`config.mk`:
```
export PLATFORM = asap7
export DESIGN_NAME = l1_mem_responder_flat
export DESIGN_NICKNAME = d
export VERILOG_FILES = /design/src/rtl/l1_mem_responder_pkg.sv /design/src/rtl/l1_mem_responder_if.sv /design/src/rtl/l1_mem_responder_mmio_addr.sv /design/src/rtl/l1_mem_responder.sv /design/src/flat_wrapper.sv
export SDC_FILE = /design/constraint.sdc
export NUM_CORES = 1
export LEC_CHECK = 0
export ABC_AREA = 1
export BUFFER_PORTS_ARGS = -buffer_cell BUFx2_ASAP7_75t_R
export CAP_MARGIN = 20
export CORE_MARGIN = 2
export CORE_UTILIZATION = 35
export CORNER = BC
export CTS_BUF_LIST = BUFx4_ASAP7_75t_R BUFx8_ASAP7_75t_R
export DETAILED_ROUTE_END_ITERATION = 12
export GPL_TIMING_DRIVEN = 0
export SETUP_SLACK_MARGIN = 50.0
export SLEW_MARGIN = 20
export SYNTH_ARGS = -nofsm -noshare
export SYNTH_HDL_FRONTEND = slang
export SYNTH_SLANG_ARGS = --single-unit
export TNS_END_PERCENT = 50
```
`constraint.sdc`:
```
# times in ps, capacitances in fF
create_clock -name sys_clk -period 620 [get_ports sys_clk]
set_input_delay 93 -clock sys_clk [delete_from_list [all_inputs] [get_ports sys_clk]]
set_output_delay 93 -clock sys_clk [all_outputs]
set_load 2 [all_outputs]
```
`src/rtl/l1_mem_responder_pkg.sv`:
```
`default_nettype none
// +--------------------------------------------------------------------------+
// | l1_mem_responder_pkg : shared types, sizes and helpers for the responder  |
// | Revision : 1.0                                                           |
// +--------------------------------------------------------------------------+
package l1_mem_responder_pkg;

  typedef enum logic [2:0] {
    IDLE     = 3'd0,
    RD_BURST = 3'd1,
    WR_BURST = 3'd2,
    MMIO     = 3'd3,
    DONE     = 3'd4,
    GAP      = 3'd5
  } state_e;

  localparam int LINE_WORDS     = 8;
  localparam int WORD_OFF_BITS  = 3;
  localparam int WORD_BITS      = 32;
  localparam int LINE_BITS      = LINE_WORDS * WORD_BITS;
  localparam int LINE_ADDR_BITS = 32 - WORD_OFF_BITS - 2;

  localparam logic [WORD_OFF_BITS-1:0] LAST_BEAT = WORD_OFF_BITS'(LINE_WORDS - 1);

  localparam logic [7:0]  MMIO_TIMEOUT  = 8'd255;
  localparam logic [31:0] MMIO_ERR_DATA = 32'hDEADBEEF;

  // Uncached window: any address whose top nibble is 0xF
  localparam logic [31:0] MMIO_MASK = 32'hF000_0000;
  localparam logic [31:0] MMIO_BASE = 32'hF000_0000;

  function automatic logic [31:0] beat_addr(input logic [LINE_ADDR_BITS-1:0] line,
                                            input logic [WORD_OFF_BITS-1:0]  k);
    return {line, k, 2'b00};
  endfunction

  function automatic logic [WORD_BITS-1:0] line_word(input logic [LINE_BITS-1:0]     line,
                                                     input logic [WORD_OFF_BITS-1:0] k);
    return line[{k, 5'b0} +: WORD_BITS];
  endfunction

endpackage
`default_nettype wire

```
`src/rtl/l1_mem_responder_if.sv`:
```
`default_nettype none
// +--------------------------------------------------------------------------+
// | l1_mem_responder_if : L1 request, backing RAM and MMIO signal bundle      |
// | Revision : 1.0                                                           |
// +--------------------------------------------------------------------------+
interface l1_mem_responder_if;
  import l1_mem_responder_pkg::*;

  logic                 l1_mmu_req_read;
  logic                 l1_mmu_req_write;
  logic [31:0]          l1_mmu_req_addr;
  logic [LINE_BITS-1:0] l1_mmu_write_data;
  logic                 mmu_l1_done;
  logic [LINE_BITS-1:0] mmu_l1_read_data;

  logic [31:0]          mem_addr;
  logic                 mem_we;
  logic [31:0]          mem_wdata;
  logic [31:0]          mem_rdata;

  logic                 mmio_req;
  logic                 mmio_we;
  logic [31:0]          mmio_addr;
  logic [31:0]          mmio_wdata;
  logic [31:0]          mmio_rdata;
  logic                 mmio_ack;

  modport slave (
    input  l1_mmu_req_read, l1_mmu_req_write, l1_mmu_req_addr, l1_mmu_write_data,
    output mmu_l1_done, mmu_l1_read_data,
    output mem_addr, mem_we, mem_wdata,
    input  mem_rdata,
    output mmio_req, mmio_we, mmio_addr, mmio_wdata,
    input  mmio_rdata, mmio_ack
  );

  modport master (
    output l1_mmu_req_read, l1_mmu_req_write, l1_mmu_req_addr, l1_mmu_write_data,
    input  mmu_l1_done, mmu_l1_read_data,
    input  mem_addr, mem_we, mem_wdata,
    output mem_rdata,
    input  mmio_req, mmio_we, mmio_addr, mmio_wdata,
    output mmio_rdata, mmio_ack
  );

endinterface
`default_nettype wire

```
`src/rtl/l1_mem_responder_mmio_addr.sv`:
```
`default_nettype none
// +--------------------------------------------------------------------------+
// | mmio_addr : classifies a full byte address as MMIO or cacheable          |
// | Revision : 1.0                                                           |
// +--------------------------------------------------------------------------+
module mmio_addr
  import l1_mem_responder_pkg::*;
(
  input  logic [31:0] addr_i,
  output logic        is_mmio_o
);

  assign is_mmio_o = ((addr_i & MMIO_MASK) == MMIO_BASE);

endmodule
`default_nettype wire

```
`src/rtl/l1_mem_responder.sv`:
```
`default_nettype none
// +--------------------------------------------------------------------------+
// | l1_mem_responder : serves L1 line refills/writebacks over a word RAM and  |
// | single-word MMIO. Optional MMIO_TIMEOUT_EN adds an MMIO ack watchdog.    |
// | Revision : 1.0                                                           |
// +--------------------------------------------------------------------------+
module l1_mem_responder
  import l1_mem_responder_pkg::*;
(
  input  logic              sys_clk,
  input  logic              rst_n,
  l1_mem_responder_if.slave bus
);

  state_e                    state_q;
  logic [WORD_OFF_BITS-1:0]  cnt_q;
  logic                      drain_q;
  logic [LINE_ADDR_BITS-1:0] line_q;
  logic [LINE_BITS-1:0]      buf_q;
  logic [LINE_BITS-1:0]      rdata_q;
  logic                      done_q;
  logic [31:0]               mem_addr_q;
  logic                      mem_we_q;
  logic [31:0]               mem_wdata_q;
  logic                      mmio_req_q;
  logic                      mmio_we_q;
  logic [31:0]               mmio_addr_q;
  logic [31:0]               mmio_wdata_q;
`ifdef MMIO_TIMEOUT_EN
  logic [7:0]                to_cnt_q;
`endif

  logic                      w_is_mmio;
  logic [WORD_OFF_BITS-1:0]  w_cnt_inc;
  logic [WORD_OFF_BITS-1:0]  w_cnt_prev;

  mmio_addr u_mmio_addr (
    .addr_i    (bus.l1_mmu_req_addr),
    .is_mmio_o (w_is_mmio)
  );

  assign w_cnt_inc  = cnt_q + 1'b1;
  assign w_cnt_prev = cnt_q - 1'b1;

  always_ff @(posedge sys_clk) begin
    if (!rst_n) begin
      state_q      <= IDLE;
      cnt_q        <= '0;
      drain_q      <= 1'b0;
      line_q       <= '0;
      buf_q        <= '0;
      rdata_q      <= '0;
      done_q       <= 1'b0;
      mem_addr_q   <= '0;
      mem_we_q     <= 1'b0;
      mem_wdata_q  <= '0;
      mmio_req_q   <= 1'b0;
      mmio_we_q    <= 1'b0;
      mmio_addr_q  <= '0;
      mmio_wdata_q <= '0;
`ifdef MMIO_TIMEOUT_EN
      to_cnt_q     <= '0;
`endif
    end else begin
      case (state_q)
        IDLE: begin
          cnt_q   <= '0;
          drain_q <= 1'b0;
`ifdef MMIO_TIMEOUT_EN
          to_cnt_q <= '0;
`endif
          if (bus.l1_mmu_req_write || bus.l1_mmu_req_read) begin
            if (w_is_mmio) begin
              state_q      <= MMIO;
              mmio_req_q   <= 1'b1;
              mmio_we_q    <= bus.l1_mmu_req_write;
              mmio_addr_q  <= bus.l1_mmu_req_addr;
              mmio_wdata_q <= bus.l1_mmu_write_data[31:0];
            end else begin
              line_q     <= bus.l1_mmu_req_addr[31:5];
              mem_addr_q <= beat_addr(bus.l1_mmu_req_addr[31:5], '0);
              // Writeback wins so a dirty victim leaves before its refill
              if (bus.l1_mmu_req_write) begin
                state_q     <= WR_BURST;
                mem_we_q    <= 1'b1;
                mem_wdata_q <= line_word(bus.l1_mmu_write_data, '0);
              end else begin
                state_q <= RD_BURST;
              end
            end
          end
        end

        RD_BURST: begin
          // RAM data lags the address by one cycle, so capture trails by one beat
          if (!drain_q) begin
            if (cnt_q != '0) begin
              buf_q[{w_cnt_prev, 5'b0} +: WORD_BITS] <= bus.mem_rdata;
            end
            if (cnt_q == LAST_BEAT) begin
              drain_q <= 1'b1;
            end else begin
              cnt_q      <= w_cnt_inc;
              mem_addr_q <= beat_addr(line_q, w_cnt_inc);
            end
          end else begin
            buf_q[LINE_BITS-1 -: WORD_BITS] <= bus.mem_rdata;
            rdata_q <= {bus.mem_rdata, buf_q[LINE_BITS-WORD_BITS-1:0]};
            drain_q <= 1'b0;
            cnt_q   <= '0;
            done_q  <= 1'b1;
            state_q <= DONE;
          end
        end

        WR_BURST: begin
          if (cnt_q == LAST_BEAT) begin
            mem_we_q <= 1'b0;
            cnt_q    <= '0;
            done_q   <= 1'b1;
            state_q  <= DONE;
          end else begin
            cnt_q       <= w_cnt_inc;
            mem_addr_q  <= beat_addr(line_q, w_cnt_inc);
            mem_wdata_q <= line_word(bus.l1_mmu_write_data, w_cnt_inc);
          end
        end

        MMIO: begin
          if (bus.mmio_ack) begin
            mmio_req_q <= 1'b0;
            rdata_q    <= mmio_we_q ? '0 : {{(LINE_BITS-WORD_BITS){1'b0}}, bus.mmio_rdata};
            done_q     <= 1'b1;
            state_q    <= DONE;
          end
`ifdef MMIO_TIMEOUT_EN
          else if (to_cnt_q == MMIO_TIMEOUT - 8'd1) begin
            mmio_req_q <= 1'b0;
            rdata_q    <= {{(LINE_BITS-WORD_BITS){1'b0}}, MMIO_ERR_DATA};
            done_q     <= 1'b1;
            state_q    <= DONE;
          end else begin
            to_cnt_q <= to_cnt_q + 8'd1;
          end
`endif
        end

        DONE: begin
          done_q  <= 1'b0;
          state_q <= GAP;
        end

        // Requester still holds its request this cycle; let it fall first
        GAP: begin
          state_q <= IDLE;
        end

        default: begin
          state_q <= IDLE;
        end
      endcase
    end
  end

  assign bus.mmu_l1_done      = done_q;
  assign bus.mmu_l1_read_data = rdata_q;
  assign bus.mem_addr         = mem_addr_q;
  assign bus.mem_we           = mem_we_q;
  assign bus.mem_wdata        = mem_wdata_q;
  assign bus.mmio_req         = mmio_req_q;
  assign bus.mmio_we          = mmio_we_q;
  assign bus.mmio_addr        = mmio_addr_q;
  assign bus.mmio_wdata       = mmio_wdata_q;

endmodule
`default_nettype wire

```
`src/flat_wrapper.sv`:
```
// flat-port wrapper written by rule: the top's interface ports become plain ports
module l1_mem_responder_flat import l1_mem_responder_pkg::*;
  (sys_clk, rst_n, bus_l1_mmu_req_read, bus_l1_mmu_req_write, bus_l1_mmu_req_addr, bus_l1_mmu_write_data, bus_mmu_l1_done, bus_mmu_l1_read_data, bus_mem_addr, bus_mem_we, bus_mem_wdata, bus_mem_rdata, bus_mmio_req, bus_mmio_we, bus_mmio_addr, bus_mmio_wdata, bus_mmio_rdata, bus_mmio_ack);
  l1_mem_responder_if bus_i ();
  input  logic sys_clk;
  input  logic rst_n;
  input wire logic [$bits(bus_i.l1_mmu_req_read)-1:0] bus_l1_mmu_req_read;
  input wire logic [$bits(bus_i.l1_mmu_req_write)-1:0] bus_l1_mmu_req_write;
  input wire logic [$bits(bus_i.l1_mmu_req_addr)-1:0] bus_l1_mmu_req_addr;
  input wire logic [$bits(bus_i.l1_mmu_write_data)-1:0] bus_l1_mmu_write_data;
  output wire logic [$bits(bus_i.mmu_l1_done)-1:0] bus_mmu_l1_done;
  output wire logic [$bits(bus_i.mmu_l1_read_data)-1:0] bus_mmu_l1_read_data;
  output wire logic [$bits(bus_i.mem_addr)-1:0] bus_mem_addr;
  output wire logic [$bits(bus_i.mem_we)-1:0] bus_mem_we;
  output wire logic [$bits(bus_i.mem_wdata)-1:0] bus_mem_wdata;
  input wire logic [$bits(bus_i.mem_rdata)-1:0] bus_mem_rdata;
  output wire logic [$bits(bus_i.mmio_req)-1:0] bus_mmio_req;
  output wire logic [$bits(bus_i.mmio_we)-1:0] bus_mmio_we;
  output wire logic [$bits(bus_i.mmio_addr)-1:0] bus_mmio_addr;
  output wire logic [$bits(bus_i.mmio_wdata)-1:0] bus_mmio_wdata;
  input wire logic [$bits(bus_i.mmio_rdata)-1:0] bus_mmio_rdata;
  input wire logic [$bits(bus_i.mmio_ack)-1:0] bus_mmio_ack;
  assign bus_i.l1_mmu_req_read = bus_l1_mmu_req_read;
  assign bus_i.l1_mmu_req_write = bus_l1_mmu_req_write;
  assign bus_i.l1_mmu_req_addr = bus_l1_mmu_req_addr;
  assign bus_i.l1_mmu_write_data = bus_l1_mmu_write_data;
  assign bus_mmu_l1_done = bus_i.mmu_l1_done;
  assign bus_mmu_l1_read_data = bus_i.mmu_l1_read_data;
  assign bus_mem_addr = bus_i.mem_addr;
  assign bus_mem_we = bus_i.mem_we;
  assign bus_mem_wdata = bus_i.mem_wdata;
  assign bus_i.mem_rdata = bus_mem_rdata;
  assign bus_mmio_req = bus_i.mmio_req;
  assign bus_mmio_we = bus_i.mmio_we;
  assign bus_mmio_addr = bus_i.mmio_addr;
  assign bus_mmio_wdata = bus_i.mmio_wdata;
  assign bus_i.mmio_rdata = bus_mmio_rdata;
  assign bus_i.mmio_ack = bus_mmio_ack;
  l1_mem_responder u_core (.sys_clk(sys_clk), .rst_n(rst_n), .bus(bus_i));
endmodule
```
======== After elaboration in Yosys (flattened, before gate mapping) ========
Index checks and enable logic that the tools add are counted.
word-level totals
  register bits after elaboration ......... 678
  output and inout port bits .............. 388
  logic and storage cells ................. 105
operators by class
  add/subtract/negate cells ............... 3
  equal/unequal tests ..................... 16
  shift operators ......................... 3
  multiplexer cells ....................... 44
  bitwise operators ....................... 2
  reduce and logical (&&, ||, !) cells .... 22
operators by type and width
  kind                                                                       count
  256-bit 2-to-1 mux                                                         3
  256-bit one-hot mux with 2 select lines                                    1
  32-bit 2-to-1 mux                                                          10
  256-bit bitwise mux                                                        1
  32-bit by 10-bit variable shift with 256-bit output, first input constant  1
  256-bit by 9-bit indexed part select with 32-bit output                    1
  32-bit by 10-bit indexed part select with 256-bit output                   1
  32-bit one-hot mux with 3 select lines                                     1
  32-bit one-hot mux with 2 select lines                                     1
  3-bit 2-to-1 mux                                                           8
  4-bit AND reduction                                                        4
  3-bit one-hot mux with 5 select lines                                      1
  1-bit 2-to-1 mux                                                           12
  2-bit inequality test, second input constant                               6
  3-bit AND reduction                                                        4
  8-bit negator with 10-bit output                                           1
  5-bit AND reduction                                                        2
  2-bit nonzero test                                                         5
  3-bit one-hot mux with 3 select lines                                      1
  3-bit by 2-bit equality test with 1-bit output, second input constant      2
  3-bit equality test, second input constant                                 2
  2-bit by 1-bit inequality test with 1-bit output, second input constant    3
  1-bit one-hot mux with 2 select lines                                      3
  3-bit nonzero test                                                         2
  12 further kinds                                                           14

======== Longest topological paths before layout ========
Gate-level depths: netlist of run 1.
  depth after elaboration ................. 6
  gate-level depth with buffers ........... 11

======== Cells and area by module ========
From an unflattened synthesis of run 1, not the netlist that was laid out.
unflattened totals
  cells, all modules ...................... 3,804
  area total of the unflattened synthesis .. 479.113 um^2
modules (own cells, without submodules)
  module            instances  cells an instance  area an instance (um^2)
  l1_mem_responder  1          3,801              478.676
  mmio_addr         1          3                  0.437

======== Worst setup path before layout of run 1 ========
Ideal clock, no wire load.
  path type ............................... input -> register
  start ................................... input bus_l1_mmu_req_addr[31]
  end ..................................... register u_core.mem_wdata_q[11] (netlist: u_core.bus.mem_wdata[11])
  setup time .............................. 14.8 ps
  data arrival time ....................... 232.7 ps
  slack ................................... 372.5 ps
  cell stages on the path ................. 8
  cells stage by stage .................... NAND2x1 > NOR2x1 > NOR2x1 > NAND2x1 > NAND2x1 > BUFx2 > OAI21x1 > AOI21x1
on the way
  word-level cells in the longest chain between the ends .. 3
RTL lines
  item                                    RTL line                          source
  from (decl)                             flat_wrapper.sv:9                 input wire logic [$bits(bus_i.l1_mmu_req_addr)-1:0] bus_l1_mmu_req_addr;
  4-bit equality test                     l1_mem_responder_mmio_addr.sv:13  assign is_mmio_o = ((addr_i & MMIO_MASK) == MMIO_BASE);
  2-bit inequality test (no source line)  --
  5-bit AND reduction (no source line)    --
  to (signal assigned)                    l1_mem_responder.sv:86            mem_wdata_q <= line_word(bus.l1_mmu_write_data, '0);
  to (signal assigned)                    l1_mem_responder.sv:125           mem_wdata_q <= line_word(bus.l1_mmu_write_data, w_cnt_inc);
  to (decl)                               l1_mem_responder.sv:24            logic [31:0] mem_wdata_q;
Every way passes these cells.
A chain may end at the register's enable or synchronous reset.

======== Worst setup path after layout of run 1 ========
  start ................................... register u_core.mmio_we_q (netlist: u_core.bus.mmio_we)
  end ..................................... output bus_mmio_we
RTL lines
  item                    RTL line                source
  from (decl)             l1_mem_responder.sv:26  logic mmio_we_q;
  from (signal assigned)  l1_mem_responder.sv:76  mmio_we_q <= bus.l1_mmu_req_write;
  to (decl)               flat_wrapper.sv:18      output wire logic [$bits(bus_i.mmio_we)-1:0] bus_mmio_we;
No word-level cell between the ends.

==> results by group, run 1 <==
Setup path
  – Startpoint Class: flip-flop
  – Worst r2r src: u_core.state_q[0]$_SDFFE_PN0P_
  – Critical setup path kind: reg -> out
  – Register-to-register setup slack: roughly 370 ps
  – Critical Path Slowest Stage Cell: DFFHQNx1
  – Crit path largest cell delay: 51 ps
  – Chain of cells forming the critical path: INVx1 > BUFx2
  – Worst Path Required: roughly 530 ps
  – Top cell family by delay on the critical path: flip-flops
  – Worst R2R End: u_core.bus.mmu_l1_read_data[172]$_SDFFE_PN0P_
  – Critical-path maximum fanout: 6
  – Crit end category: primary output
  – CP arrival: ~160 ps
  – R2R depth: 8
  – Buffers and inverters on the worst path: 2

Worst hold path
  – Min-Delay Path Depth: 3
  – Min-Delay Path Class: in -> reg
  – Hold EP: u_core.bus.mmio_addr[2]$_SDFFE_PN0P_
  – Hold Startpoint: bus_l1_mmu_req_addr[2]

Timing
  – Fin crit share: between 40% and 50%
  – Worst Tran Pin Value: 89.33 ps
  – Fmax: roughly 3900 MHz
  – Setup Viol. Count Final: 0
  – Final setup margin: 366.8 ps
  – Final hold violations: 0
  – Fin Setup TNS: 0 ps
  – RSZ-0062 raised after global routing: false
  – Clock Skew: 5.235 ps
  – Fin. max-slew vios: 0
  – Slew margin rel.: around 72%
  – Min Tclk post-route: approximately 250 ps

Layout
  – Area Growth Syn to Fin: 18.33%
  – Final Instance Area: between 500 and 600 sq um
  – Final Non-Filler Cells: roughly 4700
  – Antenna diode count: 0
  – Layout cell share with drive strength beyond 1: 34.69%
  – Final #Nets: 4682

Logic synthesis
  – Yosys warns: 1
  – Synthesis-stage register bit count: 644
  – Synth top area share: 40.55%
  – Synth cell types: 31
  – Cells after Synth: 3501
  – Syn Area/Cell: 0.1323 sq um
  – Post-Syn Area: about 460 sq um
  – Post-synth top area cell: DFFHQNx1
  – Sequential area share after synthesis: 40.55%
  – Ys async rst share: 0%
  – Synth Flop Type: DFFHQNx1
  – Ranking of synthesized cells by area: DFFHQNx1 (41%), AOI21x1 (12%), NOR2x1 (8.1%), AOI211x1 (7.3%), AOI22x1 (5.0%)

Global route
  – M4 Resource Use GR: ~6.8%
  – Total global-route track usage: 11.08%
  – Remaining global-route overflow: 0
  – GR peak layer: M2
  – M3 GRT Util: 20.87%
  – First-pass GRT wire length: 21480 microns
  – Vias in the first global route: 31210
  – GR M2 Demand/Resource: around a quarter
  – Largest net degree at the start of global routing: 12

Placement
  – Dpl ws: 305.2 ps
  – Cells after DPL: about 4600
  – RePlAce Congestion: approximately 0.63
  – IO buf count: 741
  – DP HPWL: ~12000 microns
  – Dpl cell area: 527.0 sq um

Clocking
  – Number of gates resized after CTS: 0
  – H-tree levels: 3
  – Root Driver: BUFx8
  – Clock transition at path regs: between 10 and 15 ps
  – Max clock buf depth: 3
  – Post-CTS Setup Inserts: 0
  – TritonCTS clock tree: done
  – Cts bufs inserted: 80
  – Clock latency on the worst-skew pair: 75 ps
  – CTS Sinks: 644
  – Hold Buf Count CTS: 0

Route
  – Avg WL per Cell: 3.285 microns
  – First-iteration detailed-routing DRC count: between 500 and 600
  – DR pass1 iterations: 4
  – Total Wirelength: around 16000 microns
  – DRC violations left: 0
  – Vias: between 30000 and 40000
  – Via-to-Cell Ratio: 7.310
  – Detail Route Antenna Nets: 0

Floorplan
  – Core footprint: 0.001313 sq mm
  – Die Width: between 40 and 50 microns
  – Die Y: 40.38 microns
  – Row cnt: 134
  – Total die area: 0.001630 sq mm
  – Top-Level Pins: between 700 and 800
  – Initial cell density of the core: between 30% and 40%

Outcome
  – Status: finished clean

Pwr
  – Total Power: 5.187 mW
  – VDD IR max: 0.002373 V
  – P_leak: 322.9 nW
  – Power density cells: 9464 mW/mm^2

Job
  – Max_cap viols: 0
## cell type report
class	instances	area, sq um
Fill cell	6828	764.9
Multi-Input combinational cell	2063	229.5
Sequential cell	644	187.8
Timing Repair Buffer	741	54.02
Buffer	300	24.10
Inverter	493	21.65
Clock buffer	122	19.74
Tap cell	336	9.798
Clock inverter	19	1.312
Tie cell	2	0.08748
## power by group
group | switching (mW) | internal, mW | leakage (nW)
clock network | 0.606 | 0.819 | 17.7
logic | 1.06 | 0.651 | 199
registers | 0.121 | 1.93 | 106
total | 1.78 | 3.40 | 323
## cell usage after synthesis, types with 33 or more instances
library cell  count
AND2x2          127
AO21x1          179
AOI211x1        192
AOI21x1         482
AOI22x1         160
BUFx2           198
BUFx3            77
DFFHQNx1        644
INVx1           488
NAND2x1         103
NOR2x1          428
OA21x2          193
OAI21x1         138
OR4x1            33
## logic make-up (layout without fill, tap and decap cells)
group / count (synthesis) / after routing / share of synthesized area (%)
buffers and inverters: 793 / 1675 / 9.879
other: 1 / 2 / 0.009444
and+or+nand+nor: 716 / 716 / 13.92
xor gates and xnor gates: 1 / 1 / 0.03463
AOI/OAI and AO/OA: 1346 / 1346 / 35.61
DFF: 644 / 644 / 40.55
## sequential cells by signal (all words and copies together), names as in the netlist
signal,count
u_core.cnt_q,3
u_core.bus.mmio_wdata,32
u_core.bus.mmu_l1_read_data,256
u_core.drain_q,1
u_core.bus.mmio_addr,32
u_core.bus.mem_addr,30
u_core.bus.mem_wdata,32
u_core.buf_q,224
u_core.bus.mmio_req,1
u_core.line_q,27
u_core.state_q,3
u_core.bus.mem_we,1
u_core.bus.mmio_we,1
u_core.bus.mmu_l1_done,1
## worst register-to-register path, delay by kind of cell (launching register included)
family                 cells  stage delay [ps]
AO/OA/AOI/OAI              1               11
buffers and inverters      4              115
flip-flops                 1               37
AND/OR/NAND/NOR            3               71
## cells in the final DEF, fill, tap and decap left out, types with 4 or more instances in the layout
cell type,count
OAI21x1,138
NAND2x1,103
NAND2x2,9
BUFx8,100
AND2x2,127
OA21x2,193
AOI22x1,160
INVx3,5
BUFx2,939
AND3x1,4
BUFx3,77
NOR2x1,428
NAND3x1,6
DFFHQNx1,644
AOI211x1,192
INVx1,488
BUFx6f,7
INVx2,15
AO21x1,179
AOI21x1,482
BUFx4,35
OR4x1,33
## metrics by stage
stage,util (%),hold WS [ps]
after floorplan,-,35.10
after global placement,40.14,36.03
after detailed placement,40.14,36.12
after CTS,41.74,22.71
after global routing,41.74,25.04
final,41.74,33.07
## worst max path at each step
stage	startpoint	endpoint	slack, ps	depth (start not counted)
floorplan	bus_l1_mmu_req_addr[31]	u_core.bus.mem_wdata[11]$_SDFFE_PN0P_	373	8
global placement	rst_n	u_core.buf_q[54]$_SDFFE_PN0P_	305	6
detailed placement	rst_n	u_core.buf_q[56]$_SDFFE_PN0P_	305	6
CTS	u_core.bus.mmio_we$_SDFFE_PN0P_	bus_mmio_we	356	2
global route	u_core.bus.mmio_we$_SDFFE_PN0P_	bus_mmio_we	354	2
finish	u_core.bus.mmio_we$_SDFFE_PN0P_	bus_mmio_we	367	2
## per-layer routing
layer	routed length (microns)	vias up
M7	0	-
M6	5	0
M5	577	12
M4	2221	444
M3	6859	2138
M2	5839	18720
M1	-	13190
No activity file was read; power rests on OpenSTA's default activity.
==> run 2: changes to the inputs <==
--- a/config.mk
+++ b/config.mk
@@ -5,7 +5,7 @@
 export SDC_FILE = /design/constraint.sdc
 export NUM_CORES = 1
 export LEC_CHECK = 0
-export ABC_AREA = 1
+export ABC_AREA = 0
 export BUFFER_PORTS_ARGS = -buffer_cell BUFx2_ASAP7_75t_R
 export CAP_MARGIN = 20
 export CORE_MARGIN = 2
==> constraint.sdc (replaced) <==
# times in ps, capacitances in fF
create_clock -name sys_clk -period 210 [get_ports sys_clk]
set_input_delay 31.5 -clock sys_clk [delete_from_list [all_inputs] [get_ports sys_clk]]
set_output_delay 31.5 -clock sys_clk [all_outputs]
set_load 2 [all_outputs]
==> results by group, run 2 <==
Outcome
  – Status: finished with violations
  – Failing checks: setup timing

Logic synthesis
  – Synth cell types: 32 (+3.2%)
  – Post-Syn Area: 437.1 sq um (-5.6%)
  – Post-synth top area cell: DFFHQNx1
  – Synth Flop Type: DFFHQNx1
  – Ys async rst share: 0% (unchanged)
  – Synth top area share: 42.97% (+2.4 points)
  – Most frequent cells after synthesis: DFFHQNx1 (644), NAND2x1 (611), INVx1 (458)
  – Sequential area share after synthesis: 42.97% (+2.4 points)
  – Ranking of synthesized cells by area: DFFHQNx1 (43%), NAND2x1 (12%), OA211x2 (12%), AOI21x1 (5.4%), OR3x1 (4.7%)
  – Most frequent cell after synthesis: DFFHQNx1
  – Yosys warns: 1 (unchanged)
  – Syn Area/Cell: 0.1269 sq um (-4.0%)
  – Synthesis-stage register bit count: 644 (unchanged)
  – Cells after Synth: 3443 (-1.7%)

Timing
  – Setup Viol. Count Final: 626 (+626)
  – Worst Tran Pin Value: 70.47 ps (-18.86 ps)
  – Final hold violations: 0 (unchanged)
  – Fin crit share: 114.4%
  – Fin Setup TNS: -10650 ps (-10650 ps)
  – Clock Skew: 7.194 ps (+1.958 ps)
  – WHS: 6.262 ps (-26.81 ps)
  – Slew margin rel.: 77.98% (+5.9 points)
  – Min Tclk post-route: 240.2 ps
  – Fin. max-slew vios: 0 (unchanged)
  – RSZ-0062 raised after global routing: true
  – Final setup margin: -30.24 ps (-397.0 ps)
  – Fmax: 4163 MHz

Layout
  – Core Util, Final: 44.45% (+2.7 points)
  – # fillers: 6445 (-5.6%)
  – Area Growth Syn to Fin: 25.88%
  – Area occupied by multi-input gates: 205.3 sq um (-11%)
  – Final #Nets: 4910 (+4.9%)
  – Leading cell types in the layout, fill and taps excluded: BUFx2 (1172), DFFHQNx1 (642), NAND2x1 (596)
  – Layout cell share with drive strength beyond 1: 46.26% (+12 points)
  – Sequential cell area: 187.8 sq um (about the same)
  – Antenna diode count: 0 (unchanged)
  – Commonest non-fill, non-tap cell in the layout: BUFx2
  – Max reg flops: 256 (unchanged)

Setup path
  – Register-to-register setup slack: -30 ps (-401 ps)
  – Critical Path Slowest Stage Cell: DFFHQNx2
  – Critical setup path kind: reg -> reg
  – Crit path largest cell delay: 48 ps (-3 ps)
  – Startpoint Class: flip-flop
  – CP most frequent cell: BUFx3
  – Worst R2R End: u_core.buf_q[111]$_SDFFE_PN0P_
  – CP arrival: 304 ps (+144 ps)
  – Crit. Startpoint: u_core.state_q[0]$_SDFFE_PN0P_
  – Critical-path maximum fanout: 11 (+5)
  – Worst Path Required: 274 ps (-253 ps)
  – Worst r2r src: u_core.state_q[0]$_SDFFE_PN0P_
  – R2R depth: 7 (-1)
  – Chain of cells forming the critical path: BUFx3 > OR3x2 > OR4x1 > BUFx3 > BUFx6f > NAND2x1 > OA211x2
  – Crit end category: flip-flop

Route
  – Vias: 36480 (+5.7%)
  – DRC violations left: 0 (unchanged)
  – Total Wirelength: 16240 microns (+4.7%)
  – Detail Route Antenna Nets: 0 (unchanged)
  – Avg WL per Cell: 3.289 microns (+0.12%)
  – First-iteration detailed-routing DRC count: 701 (+22%)
  – DR pass1 iterations: 4 (unchanged)
  – Via-to-Cell Ratio: 7.389 (+1.1%)

Global route
  – First-pass GRT wire length: 22240 microns (+3.5%)
  – M4 Resource Use GR: 6.387% (-0.36 points)
  – M3 GRT Util: 22.94% (+2.1 points)
  – Largest net degree at the start of global routing: 13 (+1)
  – GR M2 Demand/Resource: 26.07% (+1.8 points)
  – Vias in the first global route: 32110 (+2.9%)
  – Remaining global-route overflow: 0 (unchanged)
  – GR peak layer: M2
  – Total global-route track usage: 12.04% (+0.95 points)

Worst hold path
  – Hold Startpoint: bus_l1_mmu_req_addr[20]
  – Min-Delay Path Class: in -> reg
  – Min-Delay Path Depth: 4 (+1)
  – Hold EP: u_core.bus.mmio_addr[20]$_SDFFE_PN0P_

Clocking
  – H-tree levels: 3 (unchanged)
  – Root Driver: BUFx8
  – Clock transition at path regs: 13 ps (about the same)
  – CTS Sinks: 644 (unchanged)
  – Max clock buf depth: 3 (unchanged)
  – Cts bufs inserted: 79 (-1.3%)
  – Clock latency on the worst-skew pair: 75 ps (about the same)
  – TritonCTS clock tree: done

Job
  – Max_cap viols: 0 (unchanged)

Pwr
  – Gate power share: 36.4% (+3.5 points)
  – Share of power burned in registers: 36.8% (-2.8 points)
  – Power density cells: 28000 mW/mm^2 (+200%)
  – Clock network power share: 26.9% (-0.6 points)
  – Internal Power: 10.29 mW (+200%)
  – Sw frac: 33.20% (-1.2 points)
  – Switching Power: 5.115 mW (+190%)
  – Total Power: 15.40 mW (+200%)
  – P_leak: 374.3 nW (+16%)
  – VDD IR max: 0.01029 V (+330%)

Floorplan
  – Die Width: 39.34 microns (-2.6%)
  – Initial cell density of the core: 35.31% (+0.036 points)
  – Core footprint: 0.001238 sq mm (-5.7%)
  – Top-Level Pins: 745 (unchanged)
  – Die Y: 39.34 microns (-2.6%)
  – Row cnt: 130 (-3.0%)
  – Total die area: 0.001547 sq mm (-5.1%)

Placement
  – RePlAce Congestion: 0.6178 (-1.7%)
  – DP HPWL: 12270 microns (-1.6%)
  – IO buf count: 741 (unchanged)
  – Dpl ws: -53.48 ps (-358.6 ps)
-- run 2: changes by cell type in the layout (fill, tap and decap cells not counted), moves of 92 or more --
| cell | before | now |
|---|---|---|
| NAND2x1 | 103 | 596 |
| OA211x2 | 1 | 438 |
| NOR2x1 | 428 | 68 |
| AOI21x1 | 482 | 201 |
| BUFx2 | 939 | 1172 |
| OR3x1 | 2 | 234 |
| AOI211x1 | 192 | 1 |
| AOI22x1 | 160 | 32 |
| OA21x2 | 193 | 71 |
| AO21x1 | 179 | 68 |
| AND2x2 | 127 | 35 |
-- run 2: per-layer routing --
metal | up-vias | wire [microns] | part of all wire, %
M6 | 8 | 1 | 0.0062
M2 | 19760 | 5939 | 37
M5 | 14 | 794 | 4.9
M1 | 13610 | - | -
M4 | 533 | 2232 | 14
M3 | 2551 | 7269 | 45
M7 | - | 0 | 0
-- run 2: worst max path at each step --
stage / end / slack, ps / cells after the start
after floorplan: u_core.bus.mmu_l1_read_data[147]$_SDFFE_PN0P_ / -9 / 10
after global routing: u_core.bus.mmu_l1_read_data[180]$_SDFFE_PN0P_ / -36 / 10
after CTS: u_core.bus.mmu_l1_read_data[137]$_SDFFE_PN0P_ / -24 / 9
after global placement: u_core.bus.mmio_addr[10]$_SDFFE_PN0P_ / -54 / 7
final: u_core.buf_q[111]$_SDFFE_PN0P_ / -30 / 7
after detailed placement: u_core.bus.mmio_addr[11]$_SDFFE_PN0P_ / -53 / 7
-- run 2: repair_timing --
item	CTS	global route
resized for setup	150	41
hold buffers	254	0
pin swaps	19	11
setup buffers	15	6
endpoints found under the hold margin	294	0
setup endpoints to repair	1027	1028
gates cloned	10	2
-- run 2: layout make-up --
cell class              count  share of cell area [%]
multi-input cells        2031                   37.32
flip-flops and latches    644                   34.14
repair buffers           1028                   13.91
plain buffers             308                   5.446
inverters                 459                   3.657
clock buffers             118                   3.408
well taps                 326                   1.728
clock inverters            21                  0.3710
tie cells                   2                 0.01590
-- run 2: worst max-delay path, delay by kind of cell (launching register included) --
family | cells | cell delay, ps
buf+inv | 3 | 73
simple gates | 3 | 71
flops | 1 | 48
compound gates | 1 | 20
-- run 2: cell families after synthesis --
| family | synth area share, % |
|---|---|
| simple gates | 22.74 |
| compound gates | 23.88 |
| buf+inv | 10.33 |
| flops | 42.97 |
| xor+xnor | 0.07339 |
| other cells | 0.01001 |
-- run 2: power by group through the flow --
stage	Combinational (mW)	Sequential, mW	Clock, mW
final	5.60	5.66	4.14
after global routing	5.85	5.68	4.32
after CTS	5.57	5.66	4.16
after detailed placement	5.18	5.81	0
after global placement	5.17	5.81	0
after floorplan	3.91	5.79	0
-- run 2: through the flow --
step | std cells | instance area (sq um)
3_3_place_gp | 4511 | 501.2
5_1_grt | 4937 | 550.1
6_report | 4937 | 550.1
3_5_place_dp | 4511 | 501.2
4_1_cts | 4929 | 548.4
2_1_floorplan | 3444 | 437.6
==> run 3: changes to the inputs <==
--- a/config.mk
+++ b/config.mk
@@ -9,11 +9,12 @@
 export BUFFER_PORTS_ARGS = -buffer_cell BUFx2_ASAP7_75t_R
 export CAP_MARGIN = 20
 export CORE_MARGIN = 2
-export CORE_UTILIZATION = 35
+export CORE_UTILIZATION = 48
 export CORNER = BC
 export CTS_BUF_LIST = BUFx4_ASAP7_75t_R BUFx8_ASAP7_75t_R
 export DETAILED_ROUTE_END_ITERATION = 12
 export GPL_TIMING_DRIVEN = 0
+export PLACE_DENSITY = 0.76
 export SETUP_SLACK_MARGIN = 50.0
 export SLEW_MARGIN = 20
 export SYNTH_ARGS = -nofsm -noshare
==> results by group, run 3 (synthesis gave the netlist of run 2 again) <==
Placement
  – Cells after DPL: 4463 (-1.1%)
  – DP HPWL: 11360 microns (-7.4%)
  – IO buf count: 741 (unchanged)
  – RePlAce Congestion: 0.6450 (+4.4%)

Pwr
  – VDD IR max: 0.01086 V (+5.6%)
  – Power density cells: 28340 mW/mm^2 (+1.2%)
  – P_leak: 384.8 nW (+2.8%)

Global route
  – First-pass GRT wire length: 20550 microns (-7.6%)
  – Remaining global-route overflow: 0 (unchanged)
  – Largest net degree at the start of global routing: 14 (+1)
  – Vias in the first global route: 31840 (-0.83%)
  – Total global-route track usage: 14.62% (+2.6 points)

Setup path
  – Critical Path Slowest Stage Cell: DFFHQNx1
  – Top cell family by delay on the critical path: buffers and inverters
  – R2R depth: 10 (+3)
  – Critical-path maximum fanout: 10 (-1)
  – Critical setup path kind: reg -> reg
  – CP arrival: 314 ps (+10 ps)
  – CP most frequent cell: BUFx6f
  – Chain of cells forming the critical path: AND2x2 > OA211x2 > BUFx6f > OR3x1 > BUFx6f > BUFx12f > BUFx12f > BUFx6f > NAND2x1 > AOI21x1
  – Buffers and inverters on the worst path: 5 (+2)
  – Worst Path Required: 276 ps (+2 ps)
  – Startpoint Class: flip-flop
  – Crit end category: flip-flop
  – Crit. path cell count: 10 (+3)
  – Crit path largest cell delay: 45 ps (-3 ps)

Timing
  – Fin. max-slew vios: 0 (unchanged)
  – Setup Viol. Count Final: 632 (+0.96%)
  – Fin crit share: 117.9% (+3.5 points)
  – Clock Skew: 5.371 ps (-1.823 ps)
  – Final setup margin: -37.57 ps (-7.338 ps)
  – Min Tclk post-route: 247.6 ps (+7.338 ps)
  – Worst Tran Pin Value: 78.66 ps (+8.181 ps)
  – Final hold violations: 0 (unchanged)
  – RSZ-0062 raised after global routing: true
  – Fmax: 4039 MHz (-3.0%)
  – Slew margin rel.: 75.42% (-2.6 points)
  – WHS: 5.959 ps (-0.3037 ps)

Floorplan
  – Die Width: 34.17 microns (-13%)
  – Core footprint: 901.4 sq um (-27%)
  – Top-Level Pins: 745 (unchanged)
  – Initial cell density of the core: 48.48% (+13 points)
  – Row cnt: 111 (-15%)
  – Total die area: 0.001168 sq mm (-25%)
  – Die Y: 34.17 microns (-13%)

Clocking
  – Root Driver: BUFx8
  – CTS Sinks: 644 (unchanged)
  – Cts bufs inserted: 75 (-5.1%)
  – Clock transition at path regs: 12 ps (about the same)
  – TritonCTS clock tree: done
  – Clock latency on the worst-skew pair: 70 ps (-5 ps)
  – H-tree levels: 3 (unchanged)
  – Max clock buf depth: 3 (unchanged)

Route
  – Detail Route Antenna Nets: 0 (unchanged)
  – Via-to-Cell Ratio: 7.525 (+1.8%)
  – Avg WL per Cell: 3.104 microns (-5.6%)
  – First-iteration detailed-routing DRC count: 951 (+36%)
  – Total Wirelength: 15040 microns (-7.4%)
  – Vias: 36460 (-0.052%)
  – M3 wire len: 6707 microns (-7.7%)
  – DR pass1 iterations: 4 (unchanged)
  – Routed length on M2: 4795 microns (-19%)
  – M4 routed WL: 2577 microns (+15%)
  – DRC violations left: 0 (unchanged)

Layout
  – Final Non-Filler Cells: 4845 (-1.9%)
  – Layout cell share with drive strength beyond 1: 45.72% (-0.54 points)
  – Commonest non-fill, non-tap cell in the layout: BUFx2
  – # fillers: 4661 (-28%)
  – Max reg flops: 256 (unchanged)
  – Leading cell types in the layout, fill and taps excluded: BUFx2 (1085), DFFHQNx1 (642), NAND2x1 (603)
  – Final #Nets: 4873 (-0.75%)
  – Antenna diode count: 0 (unchanged)
  – Area Growth Syn to Fin: 25.84% (about the same)

Outcome
  – Status: finished with violations
  – Failing checks: setup timing

Worst hold path
  – Min-Delay Path Depth: 5 (+1)
  – Min-Delay Path Class: in -> reg

Job
  – Max_cap viols: 0 (unchanged)
-- run 3: worst reg2reg max path: cells and delay by family, from the launching register on --
kind / cells / stage delay (ps)
AND/OR/NAND/NOR: 3 / 64
flip-flops: 1 / 45
buffers and inverters: 5 / 103
AO/OA/AOI/OAI: 2 / 32
-- run 3: layout make-up --
cell class / instances / area (sq um) / share of cell area, %
repair buffers: 995 / 75.83 / 13.79
flip-flops and latches: 644 / 187.8 / 34.15
tie cells: 2 / 0.08748 / 0.01591
well taps: 278 / 8.106 / 1.474
clock inverters: 14 / 1.283 / 0.2333
multi-input cells: 2031 / 205.1 / 37.30
clock buffers: 114 / 18.78 / 3.414
inverters: 459 / 20.14 / 3.661
plain buffers: 308 / 32.81 / 5.965
-- run 3: what timing repair did --
| item | CTS | global route |
|---|---|---|
| hold buffers | 175 | 0 |
| gates cloned | 11 | 17 |
| setup buffers | 7 | 44 |
| resized for setup | 118 | 160 |
| endpoints found under the setup margin | 1026 | 1028 |
| endpoints found under the hold margin | 284 | 0 |
| pin swaps | 40 | 34 |
-- run 3: metal layers --
metal / track usage (%) / vias to the layer above
M2: 31.00 / 19220
M1: - / 13530
M4: 7.755 / 577
M7: 0 / -
M5: 5.236 / 12
M3: 27.95 / 3118
M6: 0 / 2
-- run 3: worst paths after layout --
path                                              start                                            end  slack (ps)
setup / recovery         u_core.state_q[1]$_SDFFE_PN0P_  u_core.bus.mmu_l1_read_data[180]$_SDFFE_PN0P_         -38
hold / removal                bus_l1_mmu_write_data[12]          u_core.bus.mem_wdata[12]$_SDFFE_PN0P_           6
setup reg to reg         u_core.state_q[1]$_SDFFE_PN0P_  u_core.bus.mmu_l1_read_data[180]$_SDFFE_PN0P_         -38
hold reg to reg   u_core.bus.mmio_addr[28]$_SDFFE_PN0P_          u_core.bus.mmio_addr[28]$_SDFFE_PN0P_          37
-- run 3: through the flow --
step	setup TNS, ps	instance area [sq um]	total power, mW	worst slack (ps)	util [%]
floorplan	-2669	437.6	9.701	-9.401	-
global placement	-15336	499.8	10.90	-46.78	55.44
detailed placement	-16127	499.8	10.91	-47.40	55.44
CTS	-12393	538.3	15.16	-27.61	59.71
global route	-17897	550.0	15.94	-42.76	61.01
finish	-14436	550.0	15.59	-37.57	61.01
-- run 3: power breakdown --
group | internal (mW) | total (mW) | switching [mW]
clock network | 2.31 | 4.05 | 1.74
logic | 2.77 | 5.87 | 3.10
registers | 5.44 | 5.67 | 0.230
total | 10.5 | 15.6 | 5.08
